<file path="config.mk">
export PLATFORM = ihp-sg13g2
export DESIGN_NAME = mac_layer_seq
export DESIGN_NICKNAME = d
export VERILOG_FILES = /design/src/rtl/mac_layer_seq.sv
export SDC_FILE = /design/constraint.sdc
export NUM_CORES = 1
export LEC_CHECK = 0
export BUFFER_PORTS_ARGS = -buffer_cell sg13g2_buf_2
export CORE_MARGIN = 25
export CORE_UTILIZATION = 44
export CTS_CLUSTER_DIAMETER = 50
export CTS_CLUSTER_SIZE = 8
export DETAILED_ROUTE_END_ITERATION = 10
export RECOVER_POWER = 100
export SLEW_MARGIN = 10
export SYNTH_ARGS = -nofsm -noshare
export SYNTH_HDL_FRONTEND = slang
export SYNTH_SLANG_ARGS = --single-unit
</file>
<file path="constraint.sdc">
create_clock -name clk_i -period 7.7 [get_ports clk_i]
set_input_delay 0.385 -clock clk_i [delete_from_list [all_inputs] [get_ports clk_i]]
set_output_delay 0.385 -clock clk_i [all_outputs]
set_load 0.005 [all_outputs]
</file>
<file path="src/rtl/mac_layer_seq.sv">
// Time-multiplexed fully-connected ReLU layer with a local weight file, runtime load port and gradient update mode.
// Latency: N_IN*N_OUT cycles per pass. done_o pulses in the first idle cycle after the pass.
// Backpressure: none. start_i and wr_en_i are ignored while busy. start_i wins over wr_en_i in the same idle cycle.
module mac_layer_seq #(
    parameter int N_IN     = 4,
    parameter int N_OUT    = 8,
    parameter int X_W      = 4,
    parameter int W_W      = 8,
    parameter int G_W      = 8,
    parameter int ACC_W    = 16,
    parameter int LR_SHIFT = 4
) (
    input  logic                            clk_i,
    input  logic                            rst_i,
    input  logic                            start_i,
    input  logic                            mode_i,
    input  logic [N_IN*X_W-1:0]             x_i,
    input  logic                            wr_en_i,
    input  logic [$clog2(N_IN*N_OUT)-1:0]   wr_addr_i,
    input  logic [W_W-1:0]                  wr_data_i,
    output logic [$clog2(N_OUT)-1:0]        grad_idx_o,
    input  logic [G_W-1:0]                  grad_i,
    input  logic [$clog2(N_OUT)-1:0]        y_sel_i,
    output logic [ACC_W-1:0]                y_o,
    output logic                            busy_o,
    output logic                            done_o,
    output logic                            sat_o
);

    localparam int NW   = N_IN * N_OUT;
    localparam int AW   = $clog2(NW);
    localparam int JW   = $clog2(N_OUT);
    localparam int IW   = (N_IN > 1) ? $clog2(N_IN) : 1;
    localparam int MAXW = (W_W > G_W) ? W_W : G_W;
    localparam int MW   = MAXW + X_W + 1;   // shared product width
    localparam int SW   = ACC_W + 4;        // accumulator width
    localparam int UW   = MW + 2;           // weight-update difference width

    localparam logic [1:0] S_IDLE = 2'd0;
    localparam logic [1:0] S_FWD  = 2'd1;
    localparam logic [1:0] S_UPD  = 2'd2;

    localparam logic signed [SW-1:0] Y_MAX = SW'((1 << (ACC_W - 1)) - 1);
    localparam logic signed [UW-1:0] W_MAX = UW'((1 << (W_W - 1)) - 1);
    localparam logic signed [UW-1:0] W_MIN = ~W_MAX;

    logic [1:0]                 state;
    logic [IW-1:0]              i_cnt;
    logic [JW-1:0]              j_cnt;
    logic [N_IN*X_W-1:0]        x_lat;
    logic signed [W_W-1:0]      w_mem [NW];
    logic [ACC_W-1:0]           y_mem [N_OUT];
    logic signed [SW-1:0]       acc;

    logic                       accept;
    logic                       stepping;
    logic                       last_i;
    logic                       last_j;
    logic                       addr_ok;
    logic                       y_live;
    logic [AW-1:0]              widx;
    logic [X_W-1:0]             x_cur;
    logic signed [X_W:0]        x_ext;
    logic signed [W_W-1:0]      w_cur;
    logic signed [MW-1:0]       mul_a;
    logic signed [MW-1:0]       prod;
    logic signed [SW-1:0]       fwd_base;
    logic signed [SW-1:0]       fwd_sum;
    logic [ACC_W-1:0]           y_new;
    logic                       y_ovf;
    logic signed [MW-1:0]       delta;
    logic signed [UW-1:0]       w_diff;
    logic signed [W_W-1:0]      w_new;
    logic                       w_ovf;

    assign accept   = (state == S_IDLE) && start_i;
    assign stepping = (state == S_FWD) || (state == S_UPD);
    assign last_i   = (i_cnt == IW'(N_IN - 1));
    assign last_j   = (j_cnt == JW'(N_OUT - 1));
    assign addr_ok  = (32'(wr_addr_i) < NW);
    assign widx     = AW'(32'(j_cnt) * 32'(N_IN) + 32'(i_cnt));
    assign x_cur    = x_lat[32'(i_cnt) * X_W +: X_W];
    assign x_ext    = $signed({1'b0, x_cur});
    assign w_cur    = w_mem[widx];
    assign y_live   = (y_mem[j_cnt] != '0);

    assign busy_o     = stepping;
    assign grad_idx_o = (state == S_UPD) ? j_cnt : '0;
    assign y_o        = (32'(y_sel_i) < N_OUT) ? y_mem[y_sel_i] : '0;

    // Single shared multiplier: weight x input in FWD, gradient x input in UPD.
    always_comb begin
        mul_a = (state == S_UPD) ? MW'($signed(grad_i)) : MW'(w_cur);
        prod  = mul_a * MW'(x_ext);
    end

    // Forward sum with ReLU floor and positive saturation of the stored output.
    always_comb begin
        fwd_base = (i_cnt == '0) ? '0 : acc;
        fwd_sum  = fwd_base + SW'(prod);
        y_new    = fwd_sum[ACC_W-1:0];
        y_ovf    = 1'b0;
        if (fwd_sum[SW-1]) begin
            y_new = '0;
        end else if (fwd_sum > Y_MAX) begin
            y_new = Y_MAX[ACC_W-1:0];
            y_ovf = 1'b1;
        end
    end

    // Gradient step: subtract the scaled product, clamped to the signed weight range.
    always_comb begin
        delta  = prod >>> LR_SHIFT;
        w_diff = UW'(w_cur) - UW'(delta);
        w_new  = w_diff[W_W-1:0];
        w_ovf  = 1'b0;
        if (w_diff > W_MAX) begin
            w_new = W_MAX[W_W-1:0];
            w_ovf = 1'b1;
        end else if (w_diff < W_MIN) begin
            w_new = W_MIN[W_W-1:0];
            w_ovf = 1'b1;
        end
    end

    // Sequencer: accept start in IDLE, walk i fastest then j, pulse done after the final step.
    always_ff @(posedge clk_i or posedge rst_i) begin
        if (rst_i) begin
            state  <= S_IDLE;
            i_cnt  <= '0;
            j_cnt  <= '0;
            x_lat  <= '0;
            done_o <= 1'b0;
        end else begin
            done_o <= 1'b0;
            if (accept) begin
                x_lat <= x_i;
                i_cnt <= '0;
                j_cnt <= '0;
                state <= mode_i ? S_UPD : S_FWD;
            end else if (stepping) begin
                if (last_i) begin
                    i_cnt <= '0;
                    if (last_j) begin
                        j_cnt  <= '0;
                        state  <= S_IDLE;
                        done_o <= 1'b1;
                    end else begin
                        j_cnt <= j_cnt + JW'(1);
                    end
                end else begin
                    i_cnt <= i_cnt + IW'(1);
                end
            end else if (state != S_IDLE) begin
                state <= S_IDLE;
            end
        end
    end

    // Accumulator, output registers and sticky saturation flag.
    always_ff @(posedge clk_i or posedge rst_i) begin
        if (rst_i) begin
            acc   <= '0;
            sat_o <= 1'b0;
            for (int k = 0; k < N_OUT; k++) begin
                y_mem[k] <= '0;
            end
        end else if (accept) begin
            sat_o <= 1'b0;
        end else if (state == S_FWD) begin
            acc <= fwd_sum;
            if (last_i) begin
                y_mem[j_cnt] <= y_new;
                if (y_ovf) begin
                    sat_o <= 1'b1;
                end
            end
        end else if ((state == S_UPD) && y_live && w_ovf) begin
            sat_o <= 1'b1;
        end
    end

    // Weight file: idle-time loads, in-place updates for neurons with a live ReLU output.
    always_ff @(posedge clk_i or posedge rst_i) begin
        if (rst_i) begin
            for (int k = 0; k < NW; k++) begin
                w_mem[k] <= '0;
            end
        end else if ((state == S_IDLE) && !start_i && wr_en_i && addr_ok) begin
            w_mem[wr_addr_i] <= wr_data_i;
        end else if ((state == S_UPD) && y_live) begin
            w_mem[widx] <= w_new;
        end
    end

endmodule

</file>
<file path="ihp-sg13g2_excerpts/config.mk">
# Excerpt of ihp-sg13g2/config.mk
# A value set with ?= is a default, which the design's own settings replace.
export DONT_USE_CELLS += \
sg13g2_lgcp_1 \
sg13g2_sighold \
sg13g2_slgcp_1 \
sg13g2_dfrbp_2
export CORE_MARGIN ?= 17.5
export PLACE_DENSITY ?= 0.65
export MIN_ROUTING_LAYER    ?= Metal2
export MAX_ROUTING_LAYER    ?= Metal5
</file>
<file path="ihp-sg13g2_excerpts/tech.lef">
# Excerpt of ihp-sg13g2/lef/sg13g2_tech.lef
LAYER Metal1
  TYPE ROUTING ;
  DIRECTION HORIZONTAL ;
  PITCH 0.42 ;
  WIDTH 0.16 ;
END Metal1
LAYER Metal2
  TYPE ROUTING ;
  DIRECTION VERTICAL ;
  PITCH 0.48 ;
  WIDTH 0.20 ;
END Metal2
LAYER Metal3
  TYPE ROUTING ;
  DIRECTION HORIZONTAL ;
  PITCH 0.42 ;
  WIDTH 0.20 ;
END Metal3
LAYER Metal4
  TYPE ROUTING ;
  DIRECTION VERTICAL ;
  PITCH 0.48 ;
  WIDTH 0.20 ;
END Metal4
LAYER Metal5
  TYPE ROUTING ;
  DIRECTION HORIZONTAL ;
  PITCH 0.42 ;
  WIDTH 0.20 ;
END Metal5
# Excerpt of ihp-sg13g2/lef/sg13g2_stdcell.lef
SITE CoreSite
  CLASS CORE ;
  SIZE 0.48 BY 3.78 ;
END CoreSite
</file>
<file path="ihp-sg13g2_excerpts/setRC.tcl">
# Excerpt of ihp-sg13g2/setRC.tcl
# kohm/um and pF/um, for estimates until the routed wires are extracted.
set_layer_rc -layer Metal2 -resistance 2.53519E-03 -capacitance 1.69121E-04
set_layer_rc -layer Metal3 -resistance 1.54329E-03 -capacitance 1.82832E-04
set_layer_rc -layer Metal4 -resistance 6.31424E-04 -capacitance 1.66454E-04
set_layer_rc -layer Metal5 -resistance 6.84051E-04 -capacitance 8.57431E-05
set_wire_rc -signal -resistance 2.07259E-03 -capacitance 1.73072E-04
set_wire_rc -clock -resistance 2.48603E-03 -capacitance 1.44812E-04
</file>
<file path="ihp-sg13g2_excerpts/cells.lib">
/* An excerpt, not the whole library; the values are those that the flow read. Cells: for some kinds
   of gate, the type with the most instances after synthesis of the first run. It also covers part
   of the worst setup path after layout of the first run. Delay tables are given for some arcs of
   that path, cut to the rows and columns near its slews and loads. Other cells, attributes and
   tables are omitted. */
/* ihp-sg13g2/lib/sg13g2_stdcell_typ_1p20V_25C.lib */
library (sg13g2_stdcell_typ_1p20V_25C) {
  delay_model : table_lookup;
  capacitive_load_unit (1,pf);
  leakage_power_unit : "1pW";
  time_unit : "1ns";
  voltage_unit : "1V";
  input_threshold_pct_fall : 50;
  input_threshold_pct_rise : 50;
  nom_temperature : 25;
  nom_voltage : 1.2;
  output_threshold_pct_fall : 50;
  output_threshold_pct_rise : 50;
  slew_lower_threshold_pct_fall : 20;
  slew_lower_threshold_pct_rise : 20;
  slew_upper_threshold_pct_fall : 80;
  slew_upper_threshold_pct_rise : 80;
  operating_conditions (sg13g2_stdcell_typ_1p20V_25C) {
    process : 1;
    temperature : 25;
    voltage : 1.2;
  }
  lu_table_template (TIMING_DELAY_7x7ds1) {
    variable_1 : input_net_transition;
    variable_2 : total_output_net_capacitance;
  }
  cell (sg13g2_buf_1) {
    area : 7.2576;
    pin (X) {
      direction : "output";
      function : "A";
      timing () {
        related_pin : "A";
        timing_sense : positive_unate;
        timing_type : combinational;
        cell_fall (TIMING_DELAY_7x7ds1) {
          index_1 ("0.0186, 0.0966");
          index_2 ("0.039, 0.0648");
          values ( \
            "0.142774, 0.200168", \
            "0.177085, 0.234525" \
          );
        }
      }
    }
    pin (A) {
      direction : "input";
      capacitance : 0.00226339;
      rise_capacitance : 0.00229273;
      fall_capacitance : 0.00223405;
    }
  }
  cell (sg13g2_dfrbpq_1) {
    area : 48.9888;
    cell_leakage_power : 510.516;
    pin (Q) {
      direction : "output";
      function : "IQ";
    }
    pin (CLK) {
      direction : "input";
      capacitance : 0.00276968;
      rise_capacitance : 0.00296935;
      fall_capacitance : 0.00253673;
    }
    pin (D) {
      direction : "input";
      capacitance : 0.00141962;
      rise_capacitance : 0.00140953;
      fall_capacitance : 0.00142972;
    }
    pin (RESET_B) {
      direction : "input";
      capacitance : 0.00508666;
      rise_capacitance : 0.00509659;
      fall_capacitance : 0.00507838;
    }
    ff (IQ,IQN) {
      clear : "RESET_B'";
      clocked_on : "CLK";
      next_state : "D";
    }
  }
  cell (sg13g2_nand2_1) {
    area : 7.2576;
    cell_leakage_power : 81.2456;
    pin (Y) {
      direction : "output";
      function : "!(A*B)";
    }
    pin (A) {
      direction : "input";
      capacitance : 0.00288593;
      rise_capacitance : 0.00292764;
      fall_capacitance : 0.00284422;
    }
    pin (B) {
      direction : "input";
      capacitance : 0.00297812;
      rise_capacitance : 0.00309603;
      fall_capacitance : 0.0028602;
    }
  }
  cell (sg13g2_nor4_2) {
    area : 21.7728;
    pin (Y) {
      direction : "output";
      function : "!(A+B+C+D)";
      timing () {
        related_pin : "C";
        timing_sense : negative_unate;
        timing_type : combinational;
        cell_rise (TIMING_DELAY_7x7ds1) {
          index_1 ("0.174, 0.3294");
          index_2 ("0.0468, 0.078, 0.1296");
          values ( \
            "0.416917, 0.602156, 0.908036", \
            "0.466131, 0.653109, 0.959166" \
          );
        }
      }
    }
    pin (A) {
      direction : "input";
      capacitance : 0.00575888;
      rise_capacitance : 0.00569235;
      fall_capacitance : 0.0058254;
    }
    pin (B) {
      direction : "input";
      capacitance : 0.00571716;
      rise_capacitance : 0.00569981;
      fall_capacitance : 0.0057345;
    }
    pin (C) {
      direction : "input";
      capacitance : 0.00567206;
      rise_capacitance : 0.00570015;
      fall_capacitance : 0.00564397;
    }
    pin (D) {
      direction : "input";
      capacitance : 0.00553397;
      rise_capacitance : 0.00571868;
      fall_capacitance : 0.00534926;
    }
  }
  cell (sg13g2_o21ai_1) {
    area : 9.072;
    cell_leakage_power : 126.64;
    pin (Y) {
      direction : "output";
      function : "!((A1+A2)*B1)";
      timing () {
        related_pin : "A1";
        timing_sense : negative_unate;
        timing_type : combinational;
        cell_fall (TIMING_DELAY_7x7ds1) {
          index_1 ("0.174, 0.3294, 0.6408, 1.263");
          index_2 ("0.001, 0.0234, 0.039");
          values ( \
            "0.089886, 0.206298, 0.274053", \
            "0.11147, 0.254549, 0.329951", \
            "0.137592, 0.328458, 0.419869", \
            "0.166737, 0.433131, 0.552685" \
          );
        }
      }
    }
    pin (A1) {
      direction : "input";
      capacitance : 0.00337155;
      rise_capacitance : 0.00346418;
      fall_capacitance : 0.00327892;
    }
    pin (A2) {
      direction : "input";
      capacitance : 0.0033406;
      rise_capacitance : 0.00352754;
      fall_capacitance : 0.00315366;
    }
    pin (B1) {
      direction : "input";
      capacitance : 0.00320963;
      rise_capacitance : 0.00329962;
      fall_capacitance : 0.00311964;
    }
  }
  cell (sg13g2_xnor2_1) {
    area : 14.5152;
    pin (Y) {
      direction : "output";
      function : "!(A^B)";
      timing () {
        related_pin : "A";
        timing_sense : non_unate;
        timing_type : combinational;
        cell_fall (TIMING_DELAY_7x7ds1) {
          index_1 ("0.3294, 0.6408, 1.263");
          index_2 ("0.001, 0.0234");
          values ( \
            "0.121883, 0.265173", \
            "0.155637, 0.347975", \
            "0.196642, 0.470174" \
          );
        }
      }
    }
    pin (A) {
      direction : "input";
      capacitance : 0.00562179;
      rise_capacitance : 0.00565498;
      fall_capacitance : 0.0055886;
    }
    pin (B) {
      direction : "input";
      capacitance : 0.00508831;
      rise_capacitance : 0.00510961;
      fall_capacitance : 0.00506701;
    }
  }
}
</file>
# --- Cells and area after synthesis of the first run, for the excerpt's cell types ---
synth_cell_usage:
  columns: ["cell", "n", "area_um2"]
  rows:
  - ["nand2_1", 505, 3665.1]
  - ["o21ai_1", 479, 4345.5]
  - ["dfrbpq_1", 421, 20624.3]
  - ["buf_1", 285, 2068.4]
  - ["xnor2_1", 56, 812.9]
  - ["nor4_2", 14, 304.8]
  - ["types not in the excerpt (33)", 1418, 18021.0]
  - ["all cells", 3178, 49842.0]

# --- Worst setup path after layout of the first run, arc by arc ---
# With extracted wires. A load is pins plus wire; the timer also models wire resistance, so a delay can differ from the table's value at that load.
layout_launch:
  path_type: "reg-to-reg"
  launch_clock_arrival_ns: 0.3327
layout_arcs:
  columns: ["cell", "arc", "edge_in_out", "input_wire_delay_ns", "input_transition_ns", "load_pF", "arc_delay_ns", "out_arrival_ns"]
  rows:
  - ["dfrbpq_1", "CLK -> Q", "rise -> rise", 0.0000, 0.0231, 0.0444, 0.2815, 0.6143]
  - ["buf_1", "A -> X", "rise -> rise", 0.0014, 0.1849, 0.0603, 0.2751, 0.8908]
  - ["buf_1", "A -> X", "rise -> rise", 0.0010, 0.2497, 0.0531, 0.2681, 1.1598]
  - ["buf_1", "A -> X", "rise -> rise", 0.0017, 0.2213, 0.0638, 0.2926, 1.4542]
  - ["mux4_1", "S1 -> X", "rise -> fall", 0.0004, 0.2640, 0.0162, 0.2338, 1.6884]
  - ["a22oi_1", "B1 -> Y", "fall -> rise", 0.0004, 0.0870, 0.0135, 0.1599, 1.8487]
  - ["nand4_1", "D -> Y", "rise -> fall", 0.0003, 0.1502, 0.0250, 0.3188, 2.1678]
  - ["nor2_1", "B -> Y", "fall -> rise", 0.0006, 0.2981, 0.0312, 0.3325, 2.5008]
  - ["nor3_1", "A -> Y", "rise -> fall", 0.0007, 0.2996, 0.0380, 0.2527, 2.7543]
  - ["nor4_1", "B -> Y", "fall -> rise", 0.0006, 0.1812, 0.0037, 0.1864, 2.9412]
  - ["a221oi_1", "C1 -> Y", "rise -> fall", 0.0000, 0.1586, 0.0108, 0.1006, 3.0419]
  - ["xor2_1", "A -> X", "fall -> rise", 0.0001, 0.1117, 0.0136, 0.1683, 3.2104]
  - ["[3 not listed]", null, null, null, null, null, null, null]
  - ["or4_1", "B -> X", "fall -> fall", 0.0000, 0.0333, 0.0110, 0.2250, 3.9856]
  - ["a21oi_1", "A1 -> Y", "fall -> rise", 0.0001, 0.0666, 0.0330, 0.2536, 4.2393]
  - ["o21ai_1", "A1 -> Y", "rise -> fall", 0.0007, 0.2908, 0.0144, 0.1873, 4.4273]
  - ["xnor2_1", "B -> Y", "fall -> rise", 0.0002, 0.1309, 0.0411, 0.3338, 4.7612]
  - ["xnor2_1", "A -> Y", "rise -> fall", 0.0006, 0.3806, 0.0131, 0.2092, 4.9710]
  - ["nor4_1", "C -> Y", "fall -> rise", 0.0000, 0.1359, 0.0280, 0.4572, 5.4282]
  - ["mux2_1", "S -> X", "rise -> fall", 0.0007, 0.5076, 0.0063, 0.2649, 5.6939]
  - ["a22oi_1", "A1 -> Y", "fall -> rise", 0.0001, 0.0466, 0.0107, 0.1221, 5.8161]
  - ["o21ai_1", "A2 -> Y", "rise -> fall", 0.0002, 0.1309, 0.0091, 0.1092, 5.9255]
  - ["buf_1", "A -> X", "fall -> fall", 0.0001, 0.0797, 0.0566, 0.2080, 6.1336]
  - ["nor4_2", "C -> Y", "fall -> rise", 0.0003, 0.1792, 0.0591, 0.4905, 6.6244]
  - ["o21ai_1", "A1 -> Y", "rise -> fall", 0.0012, 0.5355, 0.0033, 0.1466, 6.7722]
layout_path_end:
  t_arrival_ns: 6.7722
  required_time_ns: 7.8955
  path_slack_ns: 1.1233

==> results of run 1 <==
## per-layer routing
metal / vias to the layer above / GRT usage [%] / share of wire [%]
Metal3: 1313 / 16.4 / 44
Metal4: 28 / 0.380 / 7.6
Metal1: 11800 / - / -
Metal5: - / 0.0524 / 0.26
Metal2: 12400 / 26.0 / 48
## cell usage after synthesis, types with 63 or more instances
cell type  number
dfrbpq_1      421
nor2_1        149
nand2_1       505
a22oi_1       277
mux4_1         76
buf_2          88
nand3_1        73
a21oi_1        79
o21ai_1       479
mux2_1        144
and2_1         63
buf_1         285
## flip-flops by register name (all words and copies together) (netlist names)
signal and count:
y_mem 120, sat_o 1, state 2, done_o 1
w_mem 256, i_cnt 2, acc 20, j_cnt 3
x_lat 16
## kinds of logic after synthesis
group | after synthesis | synth area share [%]
compound gates | 894 | 17.8
xor+xnor | 70 | 2.04
buf+inv | 520 | 9.72
flops | 421 | 41.4
mux | 220 | 11.1
other cells | 1 | 0.0146
simple gates | 1052 | 18.0
## worst max path at each step
stage	slack, ps	endpoint	from
detailed placement	1630	y_mem[124]	i_cnt[1]
CTS	1600	w_mem[30]	i_cnt[1]
global placement	1780	y_mem[28]	i_cnt[1]
floorplan	30	acc[0]	rst_i
global route	540	y_mem[97]	i_cnt[1]
finish	1120	y_mem[124]	i_cnt[1]
## cell type report
type	count	area, µm²
clock buffers	113	4950
clock inverters	33	265
fillers	6341	58000
inverters	61	332
multi-input cells	2236	24300
flip-flops and latches	421	20600
tie cells	1	7.26
repair buffers	436	3250
## critical path, delay by kind of cell (launching register included)
kind	cells	cell delay, ps
and+or+nand+nor	8	2440
buffers and inverters	4	1050
AOI/OAI and AO/OA	8	1280
DFF	1	280
muxes	2	490
xor gates and xnor gates	4	890
## stage by stage
step | hold slack (ps) | cells | utilization (%) | instance area, µm²
floorplan | 262 | 3178 | - | 49900
global placement | 270 | 3155 | 43.5 | 48600
detailed placement | 276 | 3155 | 43.5 | 48600
CTS | 189 | 3301 | 48.2 | 53800
global route | 167 | 3301 | 48.1 | 53800
finish | 247 | 3301 | 48.1 | 53800
==> flow_metrics.env, run 1 <==
export IMPL_routedWlPerCell_um=37.2
export IMPL_yosysSeqAreaShare_pct=41.4
export IMPL_ys_ff_latch=421
export IMPL_clk_path_buf_depth=3
export IMPL_timing_critical_path_slowest_stage_cell="nor4_2"
export IMPL_first_pass_iters=5
export IMPL_pin_count=67
export IMPL_root_buffer="buf_16"
export IMPL_yosys_area_top_type="dfrbpq_1"
export IMPL_cp_data_required_time_ps=7900
export IMPL_maxCapViolations=0
export IMPL_hold_path_class="in2reg"
export IMPL_area_growth_pct=7.84
export IMPL_antenna_found_initial=0
export IMPL_synth_nets=3223
export IMPL_syn_area_per_cell_um2=15.7
export IMPL_synth_warnings=1
export IMPL_drcViolationCount=0
export IMPL_wl_um=123000
export IMPL_status="finished, violations left"
export IMPL_synth_cells=3178
export IMPL_wl_metal4_um=9290
export IMPL_violations="fanout limit"
export IMPL_min_to="x_lat[11]"
export IMPL_antenna_cells=0
export IMPL_cts_tree="done"
export IMPL_die_x_um=387
export IMPL_gp_congestion=0.509
export IMPL_drv_fanout=1
export IMPL_ant_nets=0
export IMPL_dieArea_mm2=0.149
export IMPL_reg2reg_slack_ps=1120
export IMPL_drive_gt1_share_pct=6.30
export IMPL_cts_htree_levels=4
export IMPL_final_max_slew_viol_count=0
export IMPL_mostFrequentLayoutCell="nand2_1"
export IMPL_r2r_cells=26
export IMPL_track_usage_pct=10.5
export IMPL_worstMarginPinSlew_ps=1270
export IMPL_drtIter0Drc=2244
export IMPL_clock_latency_ps=340
export IMPL_crit_fanout=8
export IMPL_layout_setup_ws_ps=1120
export IMPL_slew_headroom_pct=49.3
export IMPL_cts_buffers=92
export IMPL_cp_arrival_ps=6770
export IMPL_initial_core_util_pct=44.6
export IMPL_grt_pass1_wl_um=183000
export IMPL_rr_endpoint="y_mem[124]"
export IMPL_synth_area_mm2=0.0499
export IMPL_die_y_um=387
export IMPL_post_dp_hpwl_um=94000
export IMPL_drt_vias_per_instance=7.71
export IMPL_grt_overflow_total=0
export IMPL_r2r_start="i_cnt[1]"
export IMPL_tns_ps=0
export IMPL_setup_violations=0
export IMPL_fmax_mhz=152
export IMPL_rsz0062_at_grt="false"
export IMPL_final_cell_mix="nand2_1, o21ai_1, dfrbpq_1"
export IMPL_synth_ff_type="dfrbpq_1"
export IMPL_worstSetupStartpointType="register"
export IMPL_io_buffers=65
export IMPL_hp_start="x_i[11]"
export IMPL_synth_top_cell_area_share_pct=41.4
export IMPL_pre_cts_ws_ps=1630
export IMPL_min_path_cells=2
export IMPL_num_vias=25500
export IMPL_post_route_period_util_pct=85.4
export IMPL_max_stage_delay_ps=490
export IMPL_wl_metal3_um=53700
export IMPL_placementRows=88
export IMPL_hold_violations=0
export IMPL_num_nets_final=3294
export IMPL_cts_hold_buf=0
export IMPL_wl_metal2_um=59400
export IMPL_core_area_mm2=0.112
export IMPL_tapCellCount=0
export IMPL_crit_type="reg2reg"
export IMPL_finClkSkew_ps=18.6
export IMPL_path_clk_slew_ps=20
export IMPL_cts_sinks=421
export IMPL_synthDistinctLibCells=39
export IMPL_end_kind="register"
export IMPL_post_route_min_period_ps=6580
export IMPL_synth_area_leaders="dfrbpq_1, o21ai_1, nand2_1"
export IMPL_grt_max_degree=17
export IMPL_post_cts_setup_buffers=0
export IMPL_grt_pass1_vias=24400
export IMPL_cts_resized=0
Power of run 1 is not shown: default switching activity piles up to over one toggle a cycle in this logic, so the estimate is an artifact.
==> inputs of run 2 (changes only) <==
--- a/config.mk
+++ b/config.mk
@@ -5,6 +5,7 @@
 export SDC_FILE = /design/constraint.sdc
 export NUM_CORES = 1
 export LEC_CHECK = 0
+export ABC_AREA = 1
 export BUFFER_PORTS_ARGS = -buffer_cell sg13g2_buf_2
 export CORE_MARGIN = 25
 export CORE_UTILIZATION = 44
==> flow_metrics.env, run 2 <==
export IMPL_drv_fanout=1
export IMPL_syn_area_per_cell_um2=14.3
export IMPL_multi_input_area_mm2=0.0215
export IMPL_hold_path_class="in2reg"
export IMPL_status="finished, violations left"
export IMPL_largest_reg_flops=256
export IMPL_timing_critical_path_slowest_stage_cell="nand3_1"
export IMPL_grt_pass1_vias=24000
export IMPL_fin_util_pct=48.8
export IMPL_initial_core_util_pct=44.4
export IMPL_worstSetupStartpointType="register"
export IMPL_seq_area_mm2=0.0206
export IMPL_slew_headroom_pct=71.9
export IMPL_routedWlPerCell_um=32.7
export IMPL_placementRows=86
export IMPL_placed_area_mm2=0.0466
export IMPL_num_nets_final=3551
export IMPL_drtIter0Drc=1795
export IMPL_area_growth_pct=9.95
export IMPL_ant_nets=0
export IMPL_antenna_cells=0
export IMPL_grt_overflow_total=0
export IMPL_synthDistinctLibCells=38
export IMPL_wl_metal4_um=7080
export IMPL_crit_type="reg2reg"
export IMPL_clock_latency_ps=340
export IMPL_wl_metal2_um=55300
export IMPL_wl_um=116000
export IMPL_first_pass_iters=5
export IMPL_rsz0062_at_grt="false"
export IMPL_num_vias=24800
export IMPL_synth_area_mm2=0.0471
export IMPL_tns_ps=0
export IMPL_cts_hold_buf=0
export IMPL_antenna_found_initial=0
export IMPL_yosysSeqAreaShare_pct=43.8
export IMPL_yosys_top_cells_count="nand2_1, dfrbpq_1, a22oi_1, o21ai_1"
export IMPL_cp_data_required_time_ps=7910
export IMPL_synth_warnings=1
export IMPL_core_area_mm2=0.106
export IMPL_mostFrequentLayoutCell="nand2_1"
export IMPL_cts_sinks=421
export IMPL_path_clk_slew_ps=20
export IMPL_die_x_um=377
export IMPL_grt_max_degree=17
export IMPL_drt_vias_per_instance=6.96
export IMPL_max_stage_delay_ps=460
export IMPL_synth_top_cell_area_share_pct=43.8
export IMPL_drive_gt1_share_pct=9.18
export IMPL_tapCellCount=0
export IMPL_setup_violations=0
export IMPL_synth_ff_type="dfrbpq_1"
export IMPL_crit_fanout=8
export IMPL_final_cells=3561
export IMPL_wl_metal3_um=53900
export IMPL_cp_arrival_ps=6250
export IMPL_post_route_min_period_ps=6030
export IMPL_maxCapViolations=0
export IMPL_post_cts_setup_buffers=0
export IMPL_synth_area_leaders="dfrbpq_1, nand2_1, a22oi_1"
export IMPL_dieArea_mm2=0.142
export IMPL_synth_most_common_cell="nand2_1"
export IMPL_cts_tree="done"
export IMPL_pin_count=67
export IMPL_final_max_slew_viol_count=0
export IMPL_cts_htree_levels=4
export IMPL_grt_pass1_wl_um=173000
export IMPL_cts_resized=0
export IMPL_io_buffers=65
export IMPL_drcViolationCount=0
export IMPL_violations="fanout limit"
export IMPL_reg_top3="w_mem x256, y_mem x120, acc x20"
export IMPL_gp_congestion=0.521
export IMPL_hold_violations=0
export IMPL_worstMarginPinSlew_ps=706
export IMPL_ys_ff_latch=421
export IMPL_cts_buffers=97
export IMPL_finClkSkew_ps=15.8
export IMPL_path_common_cell="nand2_1"
export IMPL_synth_cells=3299
export IMPL_synth_nets=3344
export IMPL_clk_path_buf_depth=3
export IMPL_post_dp_hpwl_um=88900
export IMPL_dp_cells=3407
export IMPL_top_register="w_mem"
export IMPL_track_usage_pct=10.4
export IMPL_stdcell_area_mm2=0.0518
export IMPL_root_buffer="buf_16"
export IMPL_nFillCells=6306
export IMPL_fmax_mhz=166
export IMPL_yosys_area_top_type="dfrbpq_1"
export IMPL_die_y_um=377
export IMPL_post_route_period_util_pct=78.4
export IMPL_end_kind="register"
export IMPL_final_cell_mix="nand2_1, buf_1, dfrbpq_1"
[run 2: final cells by class]
| class | count | share of cell area [%] |
|---|---|---|
| Multi-Input combinational cell | 2372 | 41.6 |
| Inverter | 134 | 1.50 |
| Clock inverter | 41 | 0.669 |
| Clock buffer | 113 | 9.48 |
| Tie cell | 1 | 0.0140 |
| Timing Repair Buffer | 479 | 6.88 |
| Sequential cell | 421 | 39.8 |
[run 2: kinds of logic after synthesis]
kind of cell | share of synthesized area (%)
other | 0.0154
XOR/XNOR | 1.91
flip-flops | 43.8
AND/OR/NAND/NOR | 24.3
multiplexers | 1.00
AO/OA/AOI/OAI | 18.7
buffers and inverters | 10.3
[run 2: layer usage]
metal   vias up  track usage, %  share of wire [%]
Metal1    12000               -                  -
Metal2    11700            24.5                 47
Metal3      990            17.5                 46
Metal5        -               0               0.19
Metal4       27           0.398                6.1
[run 2: critical path: cells and delay by family (launching register included)]
family,cells,cell delay [ps]
buffers and inverters,7,1280
XOR/XNOR,1,210
flip-flops,1,200
AND/OR/NAND/NOR,33,3730
AO/OA/AOI/OAI,3,460
[run 2: final timing paths]
path	end	slack, ps	startpoint	cells past startpoint
worst max-delay path	y_mem[57]	1670	i_cnt[0]	44
worst min-delay path	state[0]	210	mode_i	2
worst max register to register	y_mem[57]	1670	i_cnt[0]	44
worst min register to register	w_mem[8]	290	w_mem[8]	2
max in group asynchronous	y_mem[20]	5550	rst_i	9
min in group asynchronous	w_mem[252]	620	rst_i	3
[run 2: metrics by stage]
| stage | hold WS, ps | worst slack (ps) |
|---|---|---|
| 3_5_place_dp | 282 | 2100 |
| 5_1_grt | 159 | 935 |
| 3_3_place_gp | 278 | 2210 |
| 2_1_floorplan | 268 | 28.4 |
| 4_1_cts | 169 | 2100 |
| 6_report | 215 | 1670 |
Power of run 2 is left out for the same reason.
==> inputs of run 3 (changes only) <==
==> constraint.sdc (replaced) <==
create_clock -name clk_i -period 6 [get_ports clk_i]
set_input_delay 0.3 -clock clk_i [delete_from_list [all_inputs] [get_ports clk_i]]
set_output_delay 0.3 -clock clk_i [all_outputs]
set_load 0.005 [all_outputs]
==> flow_metrics.env, run 3 (same netlist as run 2, synthesis figures left out) <==
export IMPL_status="finished, violations left"
export IMPL_violations="fanout limit"
export IMPL_drive_gt1_share_pct=9.30
export IMPL_hp_start="mode_i"
export IMPL_stdcell_area_mm2=0.0519
export IMPL_num_nets_final=3564
export IMPL_cp_data_required_time_ps=6220
export IMPL_num_vias=24600
export IMPL_cts_htree_levels=4
export IMPL_cts_sinks=421
export IMPL_pre_cts_ws_ps=681
export IMPL_reg2reg_slack_ps=500
export IMPL_worstSetupStartpointType="register"
export IMPL_crit_type="reg2reg"
export IMPL_antenna_found_initial=0
export IMPL_cp_arrival_ps=5720
export IMPL_placed_area_mm2=0.0468
export IMPL_worstMarginPinSlew_ps=628
export IMPL_finClkSkew_ps=20.0
export IMPL_hold_violations=0
export IMPL_core_area_mm2=0.106
export IMPL_cts_tree="done"
export IMPL_post_route_min_period_ps=5500
export IMPL_r2r_cells=43
export IMPL_fmax_mhz=182
export IMPL_die_x_um=377
export IMPL_setup_violations=0
export IMPL_final_cell_mix="nand2_1, buf_1, dfrbpq_1"
export IMPL_grt_max_degree=17
export IMPL_post_cts_setup_buffers=0
export IMPL_antenna_cells=0
export IMPL_grt_pass1_wl_um=172000
export IMPL_io_buffers=65
export IMPL_rr_endpoint="y_mem[86]"
export IMPL_cts_resized=0
export IMPL_pin_count=67
export IMPL_root_buffer="buf_16"
export IMPL_initial_core_util_pct=44.4
export IMPL_layout_setup_ws_ps=502
export IMPL_ant_nets=0
export IMPL_min_path_cells=2
export IMPL_wl_um=116000
export IMPL_end_kind="register"
export IMPL_area_growth_pct=10.2
export IMPL_slew_headroom_pct=75.0
export IMPL_first_pass_iters=5
export IMPL_track_usage_pct=10.4
export IMPL_clock_latency_ps=350
export IMPL_hold_path_class="in2reg"
export IMPL_cts_buffers=94
export IMPL_path_clk_slew_ps=20
export IMPL_gp_congestion=0.508
export IMPL_drt_vias_per_instance=6.89
export IMPL_clk_path_buf_depth=3
export IMPL_cts_hold_buf=0
export IMPL_min_to="state[0]"
export IMPL_post_route_period_util_pct=91.6
export IMPL_placementRows=86
export IMPL_drcViolationCount=0
export IMPL_drv_fanout=1
export IMPL_maxCapViolations=0
export IMPL_timing_critical_path_slowest_stage_cell="nand3_1"
export IMPL_die_y_um=377
export IMPL_dieArea_mm2=0.142
export IMPL_crit_fanout=8
export IMPL_max_stage_delay_ps=470
export IMPL_grt_pass1_vias=24100
export IMPL_reg_top3="w_mem x256, y_mem x120, acc x20"
export IMPL_rsz0062_at_grt="false"
export IMPL_mostFrequentLayoutCell="nand2_1"
export IMPL_routedWlPerCell_um=32.5
export IMPL_tns_ps=0
export IMPL_top_register="w_mem"
export IMPL_post_dp_hpwl_um=88000
export IMPL_tapCellCount=0
export IMPL_r2r_start="i_cnt[0]"
export IMPL_grt_overflow_total=0
export IMPL_drtIter0Drc=1866
export IMPL_largest_reg_flops=256
export IMPL_final_max_slew_viol_count=0
-- run 3: worst max-delay path by stage --
stage                         from         end  slack (ps)  cells past startpoint
after floorplan              rst_i      acc[0]        1930                      1
after global routing      i_cnt[0]  w_mem[109]          40                     38
final                     i_cnt[0]   y_mem[86]         500                     43
after CTS                 i_cnt[0]  w_mem[245]         640                     38
after detailed placement  i_cnt[0]  w_mem[245]         680                     38
after global placement    i_cnt[0]  w_mem[101]         750                     38
-- run 3: critical path: cells and delay by family, from the launching register on --
family,cells,cell delay [ps]
AOI/OAI and AO/OA,2,320
buffers and inverters,6,1160
and+or+nand+nor,33,3300
xor gates and xnor gates,2,390
DFF,1,220
-- run 3: stage by stage --
step | std cells | utilization (%) | hold slack (ps)
3_5_place_dp | 3423 | 44.1 | 281
3_3_place_gp | 3423 | 44.1 | 277
4_1_cts | 3571 | 49.0 | 50.9
5_1_grt | 3571 | 48.9 | 21.9
6_report | 3571 | 48.9 | 112
2_1_floorplan | 3299 | - | 268
-- run 3: per-layer routing --
layer	up-vias	routed length [µm]	share of wire, %	track usage, %
Metal1	12100	-	-	-
Metal2	11600	54900	47	24.3
Metal3	914	53900	46	17.5
Metal4	32	6910	6.0	0.227
Metal5	-	314	0.27	0.0310
-- run 3: layout make-up --
class                           count  area [µm²]
Clock buffer                      115        4930
Timing Repair Buffer              495        3690
Inverter                          134         778
Sequential cell                   421       20600
Tie cell                            1        7.26
Fill cell                        6261       54200
Clock inverter                     33         240
Multi-Input combinational cell   2372       21600
Power of run 3 is left out for the same reason.
